[src/rtl/regfile_writeback_if.sv]
// Result handshake bundle between the ALU / load unit and the
// register-file write-back controller.
//
// Signals (producer -> controller unless noted):
//   AluValid/AluDest/AluData    ALU result offer
//   AluReady  (controller->)    ALU result accepted when AluValid & AluReady
//   LoadValid/LoadDest/LoadData load result offer
//   LoadReady (controller->)    load result accepted when LoadValid & LoadReady
interface regfile_writeback_if #(
    parameter int DATA_W = 32,
    parameter int ADDR_W = 4
);
    logic              AluValid;
    logic              AluReady;
    logic [ADDR_W-1:0] AluDest;
    logic [DATA_W-1:0] AluData;
    logic              LoadValid;
    logic              LoadReady;
    logic [ADDR_W-1:0] LoadDest;
    logic [DATA_W-1:0] LoadData;

    modport master (
        output AluValid,
        output AluDest,
        output AluData,
        output LoadValid,
        output LoadDest,
        output LoadData,
        input  AluReady,
        input  LoadReady
    );

    modport slave (
        input  AluValid,
        input  AluDest,
        input  AluData,
        input  LoadValid,
        input  LoadDest,
        input  LoadData,
        output AluReady,
        output LoadReady
    );
endinterface

[src/rtl/regfile_writeback.sv]
// Write-side controller for the register file: buffers ALU and load
// results in an in-order FIFO, drains one write per cycle, and keeps a
// per-register busy scoreboard for the issue logic.
//
// Ports:
//   clk, reset   single rising-edge clock, synchronous active-high reset
//   res          result handshakes (slave side of regfile_writeback_if)
//   IssueValid   an issued instruction will write IssueDest
//   IssueDest    destination of the issued instruction
//   Destination  register-file write index (registered)
//   Din          register-file write data (registered)
//   WriteEn      register-file write strobe, one cycle per write
//   Busy         scoreboard, bit r = write to r outstanding
//   Pending      entries currently held in the FIFO
module regfile_writeback #(
    parameter int DATA_W     = 32,
    parameter int ADDR_W     = 4,
    parameter int FIFO_DEPTH = 4,
    localparam int NREG      = 1 << ADDR_W,
    localparam int PTR_W     = $clog2(FIFO_DEPTH),
    localparam int CNT_W     = PTR_W + 1
) (
    input  logic              clk,
    input  logic              reset,
    regfile_writeback_if.slave res,
    input  logic              IssueValid,
    input  logic [ADDR_W-1:0] IssueDest,
    output logic [ADDR_W-1:0] Destination,
    output logic [DATA_W-1:0] Din,
    output logic              WriteEn,
    output logic [NREG-1:0]   Busy,
    output logic [CNT_W-1:0]  Pending
);

    logic [ADDR_W-1:0] dest_mem [FIFO_DEPTH];
    logic [DATA_W-1:0] data_mem [FIFO_DEPTH];

    logic [PTR_W-1:0] wr_ptr;
    logic [PTR_W-1:0] rd_ptr;
    logic [PTR_W-1:0] alu_slot;
    logic [CNT_W-1:0] free;

    logic load_rdy;
    logic alu_rdy;
    logic load_acc;
    logic alu_acc;
    logic pop;

    logic [ADDR_W-1:0] head_dest;
    logic [DATA_W-1:0] head_data;

    logic [NREG-1:0] set_mask;
    logic [NREG-1:0] clr_mask;

    // Free space is taken from the registered count only; a pop in the
    // same cycle never lends credit to an incoming result.
    assign free = CNT_W'(FIFO_DEPTH) - Pending;

    // Load wins the last free slot, so the ALU side looks at LoadValid.
    always_comb begin
        load_rdy = 1'b0;
        alu_rdy  = 1'b0;
        if (!reset) begin
            load_rdy = (free >= CNT_W'(1));
            alu_rdy  = (free >= CNT_W'(2)) ||
                       ((free == CNT_W'(1)) && !res.LoadValid);
        end
    end

    assign res.LoadReady = load_rdy;
    assign res.AluReady  = alu_rdy;

    assign load_acc = res.LoadValid && load_rdy;
    assign alu_acc  = res.AluValid && alu_rdy;
    assign pop      = (Pending != '0);

    // When both arrive together the load goes first in FIFO order.
    assign alu_slot = wr_ptr + PTR_W'(load_acc);

    assign head_dest = dest_mem[rd_ptr];
    assign head_data = data_mem[rd_ptr];

    always_comb begin
        set_mask = '0;
        clr_mask = '0;
        if (IssueValid) begin
            set_mask[IssueDest] = 1'b1;
        end
        if (pop) begin
            clr_mask[head_dest] = 1'b1;
        end
    end

    // Storage needs no reset: entries are only read below Pending.
    always_ff @(posedge clk) begin
        if (load_acc) begin
            dest_mem[wr_ptr] <= res.LoadDest;
            data_mem[wr_ptr] <= res.LoadData;
        end
        if (alu_acc) begin
            dest_mem[alu_slot] <= res.AluDest;
            data_mem[alu_slot] <= res.AluData;
        end
    end

    always_ff @(posedge clk) begin
        if (reset) begin
            wr_ptr  <= '0;
            rd_ptr  <= '0;
            Pending <= '0;
        end else begin
            wr_ptr  <= wr_ptr + PTR_W'(load_acc) + PTR_W'(alu_acc);
            rd_ptr  <= rd_ptr + PTR_W'(pop);
            Pending <= Pending + CNT_W'(load_acc) + CNT_W'(alu_acc)
                       - CNT_W'(pop);
        end
    end

    // Destination/Din keep their last value while the FIFO is empty.
    always_ff @(posedge clk) begin
        if (reset) begin
            WriteEn     <= 1'b0;
            Destination <= '0;
            Din         <= '0;
        end else begin
            WriteEn <= pop;
            if (pop) begin
                Destination <= head_dest;
                Din         <= head_data;
            end
        end
    end

    // A new issue to r beats the retiring write to r at the same edge.
    always_ff @(posedge clk) begin
        if (reset) begin
            Busy <= '0;
        end else begin
            Busy <= (Busy & ~clr_mask) | set_mask;
        end
    end

endmodule

[src/flat_wrapper.sv]
// flat-port wrapper written by rule: the top's interface ports become plain ports
module regfile_writeback_flat 
#(
    parameter int DATA_W     = 32,
    parameter int ADDR_W     = 4,
    parameter int FIFO_DEPTH = 4,
    localparam int NREG      = 1 << ADDR_W,
    localparam int PTR_W     = $clog2(FIFO_DEPTH),
    localparam int CNT_W     = PTR_W + 1
)
  (clk, reset, IssueValid, IssueDest, Destination, Din, WriteEn, Busy, Pending, res_AluValid, res_AluDest, res_AluData, res_LoadValid, res_LoadDest, res_LoadData, res_AluReady, res_LoadReady);
  regfile_writeback_if #(.DATA_W(DATA_W), .ADDR_W(ADDR_W)) res_i ();
  input  logic clk;
  input  logic reset;
  input  logic IssueValid;
  input  logic [ADDR_W-1:0] IssueDest;
  output logic [ADDR_W-1:0] Destination;
  output logic [DATA_W-1:0] Din;
  output logic WriteEn;
  output logic [NREG-1:0] Busy;
  output logic [CNT_W-1:0] Pending;
  input wire logic [$bits(res_i.AluValid)-1:0] res_AluValid;
  input wire logic [$bits(res_i.AluDest)-1:0] res_AluDest;
  input wire logic [$bits(res_i.AluData)-1:0] res_AluData;
  input wire logic [$bits(res_i.LoadValid)-1:0] res_LoadValid;
  input wire logic [$bits(res_i.LoadDest)-1:0] res_LoadDest;
  input wire logic [$bits(res_i.LoadData)-1:0] res_LoadData;
  output wire logic [$bits(res_i.AluReady)-1:0] res_AluReady;
  output wire logic [$bits(res_i.LoadReady)-1:0] res_LoadReady;
  assign res_i.AluValid = res_AluValid;
  assign res_i.AluDest = res_AluDest;
  assign res_i.AluData = res_AluData;
  assign res_i.LoadValid = res_LoadValid;
  assign res_i.LoadDest = res_LoadDest;
  assign res_i.LoadData = res_LoadData;
  assign res_AluReady = res_i.AluReady;
  assign res_LoadReady = res_i.LoadReady;
  regfile_writeback #(.DATA_W(DATA_W), .ADDR_W(ADDR_W), .FIFO_DEPTH(FIFO_DEPTH)) u_core (.clk(clk), .reset(reset), .res(res_i), .IssueValid(IssueValid), .IssueDest(IssueDest), .Destination(Destination), .Din(Din), .WriteEn(WriteEn), .Busy(Busy), .Pending(Pending));
endmodule
[config.mk]
export PLATFORM = asap7
export DESIGN_NAME = regfile_writeback_flat
export DESIGN_NICKNAME = d
export VERILOG_FILES = /design/src/rtl/regfile_writeback_if.sv /design/src/rtl/regfile_writeback.sv /design/src/flat_wrapper.sv
export SDC_FILE = /design/constraint.sdc
export NUM_CORES = 1
export LEC_CHECK = 0
export BUFFER_PORTS_ARGS = -buffer_cell BUFx2_ASAP7_75t_R
export CORE_MARGIN = 1
export CORE_UTILIZATION = 40
export CORNER = BC
export CTS_CLUSTER_SIZE = 25
export DETAILED_ROUTE_END_ITERATION = 8
export SLEW_MARGIN = 0
export SYNTH_ARGS = -nofsm -noshare
export SYNTH_HDL_FRONTEND = slang
export SYNTH_SLANG_ARGS = --single-unit
[constraint.sdc]
# times in ps, capacitances in fF
create_clock -name clk -period 465 [get_ports clk]
set_input_delay 139.5 -clock clk [delete_from_list [all_inputs] [get_ports clk]]
set_output_delay 139.5 -clock clk [all_outputs]
set_load 10 [all_outputs]
; ---- After elaboration in Yosys (flattened, before gate mapping)
; Memory sizes are Yosys's and may differ from the RTL's. A register that Yosys moved wholly into a read port is not among the register bits.
; Cells that the tools add are included.
[classes]
n_addsub = 7
n_mul = 0
n_div = 0
n_lt_le_gt_ge = 6
n_eq_ne = 1
n_shift = 0
n_mux = 13
bitwise_logic = 3
reduce_logical = 8
[ops]
columns = op, count
row1 = two-way mux 16 bit, 2
row2 = AND 16 bit, 1
row3 = inverter 16 bit, 1
row4 = bitwise OR 16 bit, 1
row5 = "less-than comparator 4 x 5 -> 1 bit, second input constant", 2
row6 = demux 1 bit (select 4 bit), 2
row7 = ">= comparator 4 x 1 -> 1 bit, second input constant", 2
row8 = two-way mux 1 bit, 8
row9 = adder 2 x 1 -> 2 bit, 3
row10 = adder 3 x 1 -> 3 bit, 2
row11 = logical AND 1 bit, 5
row12 = "== test 3 x 1 -> 1 bit, second input constant", 1
row13 = ">= comparator 3 x 1 -> 1 bit, second input constant", 1
row14 = ">= comparator 3 x 2 -> 1 bit, second input constant", 1
row15 = nonzero test 3 bit, 1
row16 = subtractor 3 x 1 -> 3 bit, 1
row17 = "subtractor 3 bit, first input constant", 1
row18 = two-way mux 2 bit, 1
row19 = logical NOT 1 bit, 1
row20 = logical OR 1 bit, 1
[totals]
ff_bits = 28
latchBits = 0
ramBits = 144
rom_bits = 0
in_bits = 81
out_inout_bits = 58
wordCells = 46
memories = 2
[mem_list]
columns = name, depth, word_bits, read_ports, rd_clocked_by_memory_dff, wr, line
row1 = u_core.data_mem, 4, 32, 1, 1, 2, regfile_writeback.sv:36  ; logic [DATA_W-1:0] data_mem [FIFO_DEPTH];
row2 = u_core.dest_mem, 4, 4, 1, 1, 2, regfile_writeback.sv:35  ; logic [ADDR_W-1:0] dest_mem [FIFO_DEPTH];

; ---- Logic depth before layout (Yosys ltp)
; Gate-level depths: netlist of run 1.
[logic_depth]
depth_word = 8
depth_mapped = 13
depth_no_buf = 8

; ---- Worst setup path before layout of run 1
; Ideal clock, no wire load.
[synth_timing]
path_type = input port to flip-flop
startpoint = in reset
endpoint = mem u_core.data_mem[1][27]
setup_time_ps = 15.3
arrival_ps = 406.6
required_time_ps = 449.7
path_slack_ps = 43.1
cell_stages = 13
n_path_buf = 5
path_cell_list = BUFx6f INVx6 OA211x2 BUFx6f XNOR2x2 BUFx6f AND2x2 FAx1 BUFx2 INVx1 BUFx2 AND5x1 AO221x2
[synth_lines]
columns = element, line
row1 = "start, declared", flat_wrapper.sv:14  ; input logic reset;
row2 = "end, declared", regfile_writeback.sv:36

; ---- Final worst setup path of run 1
[layout_timing]
startpoint = in reset
endpoint = out res_AluReady
[layout_between]
elab_chain_len = 1
[layout_rtl]
columns = element, line
row1 = two-way mux 1 bit, regfile_writeback.sv:63  ; if (!reset) begin
row2 = "end, declared", flat_wrapper.sv:28  ; output wire logic [$bits(res_i.AluReady)-1:0] res_AluReady;
; Every way passes these cells.

==> metrics.md, run 1 <==
| Metric | Value |
|---|---|
| First-pass GRT wire length | 5940 um |
| Crit path largest cell delay | 27 ps |
| Sw frac | 31.8% |
| Number of global-route vias before repair | 10500 |
| Synth-to-layout area growth | 8.14% |
| LEAKAGE | 97.3 nW |
| Clk Latency, worst-skew pair | 73 ps |
| Largest net degree at the start of global routing | 77 |
| I/O pins | 139 |
| CP bufs+invs | 4 |
| Clock skew | 5.26 ps |
| Flop pwr share | 43.3% |
| RSZ-0062 raised after global routing | false |
| Clock group share of total power | 19.6% |
| HPWL Detailed | 2440 um |
| Fin crit share | 85.0% |
| CTS buffer count | 25 |
| Combinational power share | 37.1% |
| Max frequency | 2530 MHz |
| Cell family with most CP delay | buffers and inverters |
| Core Area | 380 um2 |
| Worst Tran Pin Value | 153 ps |
| Die width | 21.6 um |
| Slew HR | 52.2% |
| Worst vdd ir | 3760 uV |
| Layout cell share with drive strength beyond 1 | 46.3% |
| CTS Buffer Depth | 3 |
| Placer congestion estimate | 0.551 |
| CTS H-Tree Depth | 1 |
| Post-route cell area | 166 um2 |
| Residual DRC | 0 |
| TritonCTS clock tree | built |
| Post-synthesis instance total | 1168 |
| Reg2reg path depth | 4 |
| Cell Rows | 72 |
| Total congestion overflow | 0 |
| Post-route minimum period | 395 ps |
| Die area | 466 um2 |
| Critical path launch point type | input pin |
| Port-buffer cells | 138 |
| Multi-input logic area | 75.0 um2 |
| Crit. End Element | primary output |
| Internal power | 1.95 mW |
| Antenna fix cells | 0 |
| Net Switching | 912 uW |
| Endpoints failing setup | 0 |
| Async SR Flop Fraction | 0% |
| TritonCTS Sinks | 204 |
| Final ANT Viol Nets | 0 |
| Critical R2R Launch | u_core.wr_ptr[1] |
| Post-synth cell types | 39 |
| Worst Hold Endpoint | u_core.Busy[0] |
| Commonest cells after routing, fill and taps aside | 208 x INVx1, 203 x DFFHQNx1, 146 x BUFx2 |
| 1st-pass router iterations | 4 |
| Max-slew violations | 0 |
| Crit-path most repeated cell | BUFx2 |
| Mapped Nets | 1251 |
| R2R setup slack | 115 ps |
| Worst EP arrival | 256 ps |
| Layout Utilization | 43.7% |
| CTS Hold Bufs | 0 |
| Worst r2r dst | u_core.data_mem[0][14] |
| Commonest non-fill, non-tap cell in the layout | INVx1 |
| TNS Setup | 0 ps |
| Fillcell total | 1920 |
| Storage element area | 59.5 um2 |
| Via Count | 11900 |
| CP cell instances | BUFx2 > INVx6 > BUFx6f > AND3x1 > BUFx2 |
| Crit Path Class | in2out |
| Max-cap viol count | 0 |
| Post-Syn Area per Cell | 0.132 um2 |
| Crit-path slowest cell | BUFx6f |
| Seq/Total Area, Yosys | 38.7% |
| Post-CTS sizing | 0 |
| Synth top area share | 38.7% |
| Outcome | finished, final reports clean |
| Die Y | 21.6 um |
| Final hold vios | 0 |
| Dpl ws | 34.3 ps |
| GRT Resource Usage Total | 10.1% |
| HP Class | reg2reg |
| Worst Path Required | 326 ps |
| Hold Path Cell Cnt | 1 |
| Drt wl/cell | 2.90 um |
| Stages on worst setup path | 5 |
| Via density | 8.58 |
| Worst-path clk slew | 12 ps |
| Setup Buffers After CTS | 0 |
| Starting DRT DRC Count | 351 |
| Yosys reg bits | 204 |
| Dominant cells by area after synthesis | DFFHQNx1 39%, OA211x2 9.3%, AO222x2 8.2%, AO221x2 7.2%, INVx1 6.0% |
| Syn Std Cell Area | 154 um2 |
| DP Area | 160 um2 |
| Ys Warns | 1 |
| Fin nets | 1314 |
| Setup ws final | 69.7 ps |
| Clock Root Buffer | BUFx4 |
| Area leader, netlist | DFFHQNx1 |
| DRT Wirelength | 4030 um |
| Worst Path Max Fanout | 60 |
| Most used DFF post-synth | DFFHQNx1 |
| Initial core utilization | 40.4% |
| Min-Delay Startpoint | u_core.Busy[0] |
| Pwr dens | 17200 mW/mm2 |
-- state kept, by name (all words and copies together), names as in the netlist --
register and flops:
u_core.data_mem 128, u_core.Din 32, u_core.Busy 16, u_core.dest_mem 16, u_core.Destination 4, u_core.Pending 3
u_core.rd_ptr 2, u_core.wr_ptr 2, u_core.WriteEn 1
-- power groups by stage --
stage	Clock, mW	Sequential (mW)	Combinational (mW)
after global routing	0.588	1.25	1.11
after global placement	0	1.26	1.05
after CTS	0.565	1.24	1.06
after detailed placement	0	1.26	1.06
final	0.562	1.24	1.06
after floorplan	0	1.23	0.960
-- layout make-up --
type	instances	area share [%]
tap	144	2.53
clock buffer	41	3.62
sequential	204	35.8
multi-input combinational	630	45.1
inverter	215	5.76
timing repair buffer	155	7.13
-- cells by family after synthesis --
logic type	synth area share, %
adders and majority gates	0.266
and+or+nand+nor	20.3
xor gates and xnor gates	0.636
DFF	38.7
AOI/OAI and AO/OA	27.6
buffers and inverters	12.5
-- cell usage after synthesis (2+ instances only) --
cell type	instances
AO32x1	5
OR3x2	2
NAND2x1	78
OA211x2	122
OR3x1	43
OR4x1	3
OR2x2	4
INVx2	4
INVx1	210
XNOR2x2	5
OA21x2	3
OAI22x1	4
BUFx2	99
OA31x2	2
BUFx4f	2
OR5x1	3
AND4x1	3
OR2x4	4
OAI21x1	7
AO221x1	4
DFFHQNx1	204
AND3x1	10
BUFx3	8
BUFx6f	10
AO222x2	72
AO221x2	69
AND2x2	86
FAx1	2
AND5x1	72
AND4x2	2
NAND3x1	5
NOR2x1	6
AO21x1	9
-- per-layer routing --
metal / vias up / track usage [%] / wire length, um
M2: 6538 / 24.1 / 1530
M3: 833 / 20.0 / 1870
M5: 0 / 2.61 / 175
M7: - / 0 / 0
M1: 4405 / - / -
M4: 138 / 2.66 / 454
M6: 0 / 0 / 0
-- metrics by stage --
stage | hold WS, ps | power, mW | std cells
2_1_floorplan | 40.5 | 2.19 | 1168
5_1_grt | 45.5 | 2.95 | 1389
3_3_place_gp | 42.6 | 2.31 | 1348
3_5_place_dp | 43.5 | 2.32 | 1348
4_1_cts | 44.3 | 2.86 | 1389
6_report | 43.9 | 2.86 | 1389
-- how the worst max path moves through the flow --
stage / to / start / slack [ps]
6_report: res_AluReady / reset / 70
5_1_grt: res_AluReady / reset / 64
4_1_cts: res_AluReady / reset / 69
3_5_place_dp: u_core.data_mem[2][20] / reset / 34
3_3_place_gp: u_core.data_mem[2][17] / reset / 35
2_1_floorplan: u_core.data_mem[1][27] / reset / 43
Note: power is estimated with default switching activity, not from simulation.
==> run 2: changes to the inputs <==
--- a/config.mk
+++ b/config.mk
@@ -6,7 +6,6 @@
 export NUM_CORES = 1
 export LEC_CHECK = 0
 export BUFFER_PORTS_ARGS = -buffer_cell BUFx2_ASAP7_75t_R
-export CORE_MARGIN = 1
 export CORE_UTILIZATION = 40
 export CORNER = BC
 export CTS_CLUSTER_SIZE = 25
==> constraint.sdc (replaced) <==
# times in ps, capacitances in fF
create_clock -name clk -period 460 [get_ports clk]
set_input_delay 138 -clock clk [delete_from_list [all_inputs] [get_ports clk]]
set_output_delay 138 -clock clk [all_outputs]
set_load 10 [all_outputs]
==> run 2 against run 1 <==
Sequential share of layout area is 0.088 points lower. Clock skew increased by 0.64 ps. Combinational power about the same. Die area unchanged. Clock-buffer cell count rose by 4. Final area rose by 0.25%. Register-to-register slack better by 12 ps. Worst setup slack worse by 7.7 ps. Core utilization increased by 0.11 points. Routed wire length fell by 0.62%. Global-route usage down 0.13 points. Via count grew 0.71%.
==> metrics.md, run 2 (synthesized netlist as in run 1, its figures left out) <==
| Metric | Value |
|---|---|
| Critical path origin | reset |
| Antenna fix cells | 0 |
| Commonest cells after routing, fill and taps aside | 208 x INVx1, 203 x DFFHQNx1, 148 x BUFx2 |
| Sw frac | 31.6% |
| TritonCTS clock tree | built |
| First-pass GRT wire length | 5870 um |
| Total congestion overflow | 0 |
| Worst Path Max Fanout | 32 |
| Routed M2 length | 1560 um |
| LEAKAGE | 97.6 nW |
| Endpoints failing setup | 0 |
| Via density | 8.61 |
| CTS buffer count | 26 |
| WL M3 | 1870 um |
| Outcome | finished, final reports clean |
| Fin nets | 1315 |
| Max frequency | 2510 MHz |
| CTS Hold Bufs | 0 |
| Net Switching | 924 uW |
| Crit-path slowest cell | BUFx2 |
| Stages on worst setup path | 5 |
| Placer congestion estimate | 0.541 |
| Max-slew violations | 0 |
| HP Class | reg2reg |
| Core Area | 380 um2 |
| Post-CTS sizing | 0 |
| Worst Tran Pin Value | 181 ps |
| Pwr Total | 2.92 mW |
| Residual DRC | 0 |
| Drt wl/cell | 2.87 um |
| Worst-path clk slew | 11 ps |
| M3 usage | 19.9% |
| Flop pwr share | 42.9% |
| Cell Rows | 72 |
| Crit Path Class | in2out |
| Worst Path Required | 322 ps |
| Starting DRT DRC Count | 337 |
| CP cell instances | BUFx2 > INVx6 > BUFx6f > AND3x1 > BUFx2 |
| Worst vdd ir | 3600 uV |
| Initial core utilization | 40.4% |
| Via Count | 12000 |
| Largest register FFs | 128 |
| M4 routed WL | 412 um |
| Worst r2r dst | u_core.data_mem[0][17] |
| Number of global-route vias before repair | 10300 |
| Hold Slack | 44.9 ps |
| Combinational power share | 36.7% |
| TritonCTS Sinks | 204 |
| Final hold vios | 0 |
| TNS Setup | 0 ps |
| Clock group share of total power | 20.4% |
| Die area | 466 um2 |
| CTS H-Tree Depth | 1 |
| CTS Buffer Depth | 3 |
| Max-cap viol count | 0 |
| M4 usage | 2.39% |
| Largest net degree at the start of global routing | 93 |
| Crit. End Element | primary output |
| GRT Resource Usage Total | 10.0% |
| RSZ-0062 raised after global routing | false |
| Final ANT Viol Nets | 0 |
| Cell family with most CP delay | buffers and inverters |
| Die Y | 21.6 um |
| Crit-path most repeated cell | BUFx2 |
| Critical R2R Launch | u_core.Pending[0] |
| Gr busiest metal | M2 |
| HPWL Detailed | 2370 um |
| Post-route minimum period | 398 ps |
| Crit path largest cell delay | 26 ps |
| R2R setup slack | 126 ps |
| Critical path launch point type | input pin |
| 1st-pass router iterations | 4 |
| Pwr dens | 17500 mW/mm2 |
| M2 usage in global routing | 23.9% |
| Worst EP arrival | 260 ps |
| Worst setup path endpoint | res_AluReady |
| Synth-to-layout area growth | 8.41% |
| Port-buffer cells | 138 |
| Internal power | 1.99 mW |
| Layout cell share with drive strength beyond 1 | 46.4% |
| Die width | 21.6 um |
| Clock Root Buffer | BUFx4 |
| Reg2reg path depth | 6 |
| Largest regs | u_core.data_mem: 128 flops, u_core.Din: 32 flops |
| Slew HR | 43.5% |
| Setup Buffers After CTS | 0 |
| Largest reg by FF count | u_core.data_mem |
| DRT Wirelength | 4000 um |
| Clock skew | 5.89 ps |
| I/O pins | 139 |
| Commonest non-fill, non-tap cell in the layout | INVx1 |
| CP bufs+invs | 4 |
| Clk Latency, worst-skew pair | 74 ps |
| Fin crit share | 86.5% |
## run 2: cell types whose count changed in the layout (fill, tap and decap cells not counted)
cell    before  now
BUFx3       12   13
BUFx24       0    1
BUFx2      146  148
BUFx6f       5    4
BUFx8       22   24
BUFx4f       5    7
BUFx12       3    0
## run 2: final cells by class
type	count	area [um2]
clock buffers	45	6.49
fillers	1900	213
inverters	215	9.56
multi-input cells	630	75.0
flip-flops and latches	204	59.5
well taps	144	4.20
repair buffers	155	11.8
## run 2: worst min path at each step
stage | start | to | slack (ps) | cells after the start
global placement | u_core.Busy[0] | u_core.Busy[0] | 44 | 1
detailed placement | u_core.Busy[0] | u_core.Busy[0] | 44 | 1
global route | u_core.Busy[0] | u_core.Busy[0] | 46 | 1
finish | u_core.Busy[0] | u_core.Busy[0] | 45 | 1
floorplan | u_core.Busy[0] | u_core.Busy[0] | 40 | 1
CTS | u_core.Busy[0] | u_core.Busy[0] | 45 | 1
## run 2: power by group through the flow
stage | registers (mW) | logic [mW] | clock network [mW]
2_1_floorplan | 1.25 | 0.971 | 0
3_3_place_gp | 1.27 | 1.06 | 0
3_5_place_dp | 1.27 | 1.06 | 0
4_1_cts | 1.25 | 1.07 | 0.598
5_1_grt | 1.27 | 1.12 | 0.621
6_report | 1.25 | 1.07 | 0.595
## run 2: through the flow
| step | worst slack, ps | util (%) | instance area, um2 | std cells |
|---|---|---|---|---|
| after floorplan | 39.6 | - | 154 | 1168 |
| after global placement | 33.2 | 42.1 | 160 | 1348 |
| after detailed placement | 29.9 | 42.1 | 160 | 1348 |
| after CTS | 62.1 | 43.8 | 167 | 1393 |
| after global routing | 58.4 | 43.8 | 167 | 1393 |
| final | 62.0 | 43.8 | 167 | 1393 |
## run 2: per-layer routing
layer | part of all wire (%) | up-vias
M6 | 0 | 0
M7 | 0 | -
M3 | 47 | 755
M2 | 39 | 6713
M1 | - | 4411
M4 | 10 | 117
M5 | 4.1 | 2
